[config.mk]
export PLATFORM = asap7
export DESIGN_NAME = dmem_port_arbiter
export DESIGN_NICKNAME = d
export VERILOG_FILES = /design/src/rtl/dmem_port_arbiter.sv
export SDC_FILE = /design/constraint.sdc
export NUM_CORES = 1
export LEC_CHECK = 0
export ABC_AREA = 0
export BUFFER_PORTS_ARGS = -buffer_cell BUFx4_ASAP7_75t_R
export CAP_MARGIN = 30
export CORE_MARGIN = 1
export CORE_UTILIZATION = 52
export CORNER = BC
export CTS_BUF_LIST = BUFx4_ASAP7_75t_R BUFx8_ASAP7_75t_R BUFx16f_ASAP7_75t_R
export CTS_CLUSTER_DIAMETER = 8
export DETAILED_ROUTE_END_ITERATION = 16
export PLACE_DENSITY = 0.88
export SETUP_SLACK_MARGIN = 30.0
export SKIP_LAST_GASP = 1
export SLEW_MARGIN = 30
export SYNTH_ARGS = -nofsm -noshare
export SYNTH_HDL_FRONTEND = slang
export SYNTH_SLANG_ARGS = --single-unit
[constraint.sdc]
# times in ps, capacitances in fF
create_clock -name clk -period 320 [get_ports clk]
set_clock_uncertainty 20 [all_clocks]
set_input_delay 64 -clock clk [delete_from_list [all_inputs] [get_ports clk]]
set_output_delay 64 -clock clk [all_outputs]
set_load 0.5 [all_outputs]
[src/rtl/dmem_port_arbiter.sv]
// Two-port arbiter in front of a single-port data memory: one transaction at a time,
// one memory cycle per grant, registered ack/rdata, round-robin or fixed port-0 priority.
module dmem_port_arbiter #(
    parameter int AW        = 32,
    parameter int DW        = 32,
    parameter int FIXED_PRI = 0,
    parameter int CNT_W     = 16
) (
    input  logic             clk,
    input  logic             rst,
    input  logic             m0_req,
    input  logic             m0_we,
    input  logic [AW-1:0]    m0_addr,
    input  logic [DW-1:0]    m0_wdata,
    output logic             m0_ack,
    output logic [DW-1:0]    m0_rdata,
    input  logic             m1_req,
    input  logic             m1_we,
    input  logic [AW-1:0]    m1_addr,
    input  logic [DW-1:0]    m1_wdata,
    output logic             m1_ack,
    output logic [DW-1:0]    m1_rdata,
    output logic [AW-1:0]    mem_addr,
    output logic [DW-1:0]    mem_wdata,
    output logic             mem_we,
    input  logic [DW-1:0]    mem_rdata,
    output logic             busy,
    output logic [CNT_W-1:0] cnt0,
    output logic [CNT_W-1:0] cnt1
);

    typedef enum logic [1:0] {IDLE, ACCESS, RESP} state_t;

    state_t        state, state_nxt;
    logic          owner;
    logic          last_served;
    logic          grant_valid;
    logic          grant;
    logic          lat_we;
    logic [AW-1:0] lat_addr;
    logic [DW-1:0] lat_wdata;

    // On a tie the port that was not served last wins, unless port 0 is hard-prioritised.
    always_comb begin
        grant_valid = m0_req | m1_req;
        if (m0_req && m1_req)
            grant = (FIXED_PRI != 0) ? 1'b0 : ~last_served;
        else
            grant = m1_req;
    end

    always_ff @(posedge clk or negedge rst) begin
        if (!rst) state <= IDLE;
        else      state <= state_nxt;
    end

    always_comb begin
        state_nxt = state;
        case (state)
            IDLE:    if (grant_valid) state_nxt = ACCESS;
            ACCESS:  state_nxt = RESP;
            RESP:    state_nxt = IDLE;
            default: state_nxt = IDLE;
        endcase
    end

    always_comb begin
        mem_we = (state == ACCESS) && lat_we;
        m0_ack = (state == RESP) && !owner;
        m1_ack = (state == RESP) && owner;
        busy   = (state != IDLE);
    end

    // Latched request doubles as the memory-side address/data, so they hold between accesses.
    assign mem_addr  = lat_addr;
    assign mem_wdata = lat_wdata;

    always_ff @(posedge clk or negedge rst) begin
        if (!rst) begin
            owner       <= 1'b0;
            last_served <= 1'b1;
            lat_we      <= 1'b0;
            lat_addr    <= '0;
            lat_wdata   <= '0;
            m0_rdata    <= '0;
            m1_rdata    <= '0;
            cnt0        <= '0;
            cnt1        <= '0;
        end else begin
            if (state == IDLE && grant_valid) begin
                owner     <= grant;
                lat_we    <= grant ? m1_we    : m0_we;
                lat_addr  <= grant ? m1_addr  : m0_addr;
                lat_wdata <= grant ? m1_wdata : m0_wdata;
            end
            if (state == ACCESS) begin
                last_served <= owner;
                if (owner) begin
                    cnt1 <= cnt1 + 1'b1;
                    if (!lat_we) m1_rdata <= mem_rdata;
                end else begin
                    cnt0 <= cnt0 + 1'b1;
                    if (!lat_we) m0_rdata <= mem_rdata;
                end
            end
        end
    end

endmodule

==> impl_metrics.csv <==
group,metric,value,unit
critical_path,cp.arrival,188,ps
sta,fmax,3674,MHz
cts,htree_levels,4,
global_routing,grt_max_degree,66,
cts,cts.sinks,165,
sta,setup_tns,0,ps
cts,clkTransAtPathRegs,15,ps
floorplan,start_util,52.94,%
cts,clk_latency,85,ps
route,first_iter_violations,214,
place,pre_cts_ws,66.75,ps
sta,finalMaxSlewViolations,0,
place,placed_cell_area,160.7,um^2
critical_path,reg2reg_slack,56,ps
place,dp.cells,1425,
floorplan,die_h,17.06,um
synth,synth_warnings,1,
critical_path,cp_slowest_cell,"DFFASRHQNx1",
critical_path,crit_family,"flip-flops",
synth,synthArstFlopShare,100.0,%
cells_and_area,final_area,182.9,um^2
synth,synth.avg_cell_area,0.1393,um^2
power_and_ir_drop,seqPwrFrac,34.0,%
power_and_ir_drop,peakVddDrop,8306,uV
route,via_per_inst,6.093,
place,hpwl,2.188,mm
cells_and_area,antennaDiodeCount,0,
global_routing,grt_overflow,0,
place,gp_congestion,0.5733,
floorplan,num_rows,55,
cells_and_area,fin_cells,1654,
floorplan,die_area,291.2,um^2
synth,synthCells,847,
sta,tightest_slew,156.4,ps
sta,relSlewSlack,51.13,%
cts,cts_max_path_buffers,2,
critical_path,critPathBufInv,2,
cts,cts-root-buf,"BUFx4",
cells_and_area,nets,1697,
floorplan,io_pins,330,
power_and_ir_drop,power.internal,2.915,mW
cells_and_area,syn_to_final_growth,54.98,%
synth,yosys_most_used_dff,"DFFASRHQNx1",
global_routing,grt_first_pass_wirelength,4.943,mm
power_and_ir_drop,combPwrFrac,45.0,%
synth,synth_cell_type_count,23,
synth,synthTopCellsByArea,"DFFASRHQNx1 (53%), INVx1 (8.6%), AOI21x1 (6.5%)",
critical_path,worstSetupStartpointType,"flip-flop",
power_and_ir_drop,p_per_area,23820,nW/um^2
place,numPortBuffers,329,
critical_path,crit_fanout,4,
power_and_ir_drop,power_switching,1.442,mW
sta,hold_slack,1.203,ps
sta,setup_viol,0,
route,wirelength,3.175,mm
floorplan,die_w,17.06,um
route,drt-pass1-iter-count,4,
cts,cts_made_buffers,17,
critical_path,required,236,ps
cts,ctsResizeCount,0,
sta,period_needed,272.2,ps
cells_and_area,final_util,82.04,%
synth,synth_top_area_share,53.00,%
run_status,status,"complete, no violations",
critical_path,path_class,"reg2out",
power_and_ir_drop,p_sw_share,33.10,%
global_routing,gr-usage-all-layers,13.39,%
sta,finalCritPeriodShare,85.06,%
synth,yosysSeqAreaShare,53.00,%
critical_path,worstSetupEndpointType,"output pin",
sta,hold_violations,0,
route,ant_nets,0,
power_and_ir_drop,power,4.357,mW
critical_path,crit_chain,"INVx1 > NAND2x1 > NOR2x1 > BUFx4",
route,post_drt_wl_per_cell,1.920,um
synth,ys_ff_latch,165,
cells_and_area,drive_above_1_share,44.11,%
sta,layout_setup_ws,47.81,ps
power_and_ir_drop,p_clk_share,21.0,%
synth,yosysTopAreaCell,"DFFASRHQNx1",
hold_path,hold_class,"in2reg",
cts,cts_tree,"built",
global_routing,grt_pass1_vias,9904,
critical_path,max_stage_delay,46,ps
floorplan,core_area,222.9,um^2
route,drc,0,
route,vias,10080,
job,drv_cap,0,
synth,synth_area,118.0,um^2
sta,rsz0062_at_grt,"no",
power_and_ir_drop,p_leak,94.54,nW
cells_and_area,fillers,836,
==> worst reg2reg max path, stage delays in order (launching register included) <==
cell         delay (ps)
DFFASRHQNx1          52
AND2x2               25
OAI21x1              11
INVx1                38
BUFx6f               34
OA211x2              44
BUFx2                15
AOI21x1               8
==> placed cells by master, fill, tap and decap left out, types with 5 or more instances in the layout <==
cell type,instances
AOI21x1,66
BUFx4,330
OA211x2,65
TIEHIx1,165
OAI21x1,7
DFFASRHQNx1,165
INVx1,232
BUFx6f,6
AO21x1,64
OR3x1,8
AND2x2,9
BUFx3,13
OR5x1,5
BUFx2,196
OR4x1,5
BUFx16f,16
OR3x2,5
XNOR2x1,6
NAND2x1,67
NOR2x1,68
XNOR2x2,21
==> sequential cells by signal (all words and copies together) (netlist names) <==
register     count
cnt0            16
cnt1            16
last_served      1
lat_we           1
m0_rdata        32
m1_rdata        32
mem_addr        32
mem_wdata       32
owner            1
state            2
==> final cells by class <==
class | count | area, um^2 | area share [%]
multi-input combinational | 406 | 42.06 | 23.00
inverter | 232 | 10.15 | 5.548
tie | 165 | 7.217 | 3.946
timing repair buffer | 544 | 49.88 | 27.27
clock buffer | 18 | 5.409 | 2.958
tap | 110 | 3.208 | 1.754
clock inverter | 14 | 2.420 | 1.323
sequential | 165 | 62.55 | 34.20
==> kinds of logic (layout without fill, tap and decap cells) <==
family,count (synthesis),in the layout,synth area share (%)
buffers and inverters,275,808,11.32
other,1,165,0.03706
AO/OA/AOI/OAI,203,203,18.51
XOR/XNOR,27,27,3.744
AND/OR/NAND/NOR,176,176,13.39
flip-flops,165,165,53.00
==> power groups by stage <==
stage          logic, mW  clock network, mW  registers [mW]
2_1_floorplan       1.03                  0            1.46
3_3_place_gp        1.76                  0            1.48
3_5_place_dp        1.79                  0            1.49
4_1_cts             1.94              0.910            1.48
5_1_grt             2.05              0.940            1.50
6_report            1.96              0.913            1.48
==> worst paths after layout <==
path / cells after the start / end / startpoint
worst max-delay path: 4 / mem_we / state[0]
worst min-delay path: 4 / m0_rdata[8] / mem_rdata[8]
worst max register to register: 7 / mem_wdata[16] / state[1]
worst min register to register: 1 / mem_wdata[9] / mem_wdata[9]
max in group asynchronous: 5 / mem_addr[27] / rst
min in group asynchronous: 4 / m1_rdata[21] / rst
==> what timing repair did <==
item / CTS / global route
endpoints found under the setup margin: 1 / 0
setup buffers: 1 / 0
hold buffers: 192 / 4
hold endpoints to repair: 184 / 6
==> synthesized netlist by cell type, types with 2 or more instances <==
| cell type | count |
|---|---|
| AND2x2 | 9 |
| AND3x1 | 4 |
| AO21x1 | 64 |
| AOI21x1 | 66 |
| BUFx2 | 42 |
| DFFASRHQNx1 | 165 |
| INVx1 | 232 |
| NAND2x1 | 67 |
| NOR2x1 | 68 |
| OA211x2 | 65 |
| OAI21x1 | 7 |
| OR2x2 | 2 |
| OR3x1 | 8 |
| OR3x2 | 5 |
| OR3x4 | 2 |
| OR4x1 | 5 |
| OR5x1 | 5 |
| XNOR2x1 | 6 |
| XNOR2x2 | 21 |
==> metal layers <==
metal | global-route usage (%) | part of all wire, % | up-vias | wire [um]
M1 | - | - | 3785 | -
M4 | 7.709 | 18 | 170 | 574
M5 | 3.915 | 4.9 | 0 | 155
M6 | 0 | 0 | 0 | 0
M2 | 27.42 | 29 | 5262 | 914
M7 | 0 | 0 | - | 0
M3 | 27.03 | 48 | 861 | 1531
No activity file was read; power rests on OpenSTA's default activity.
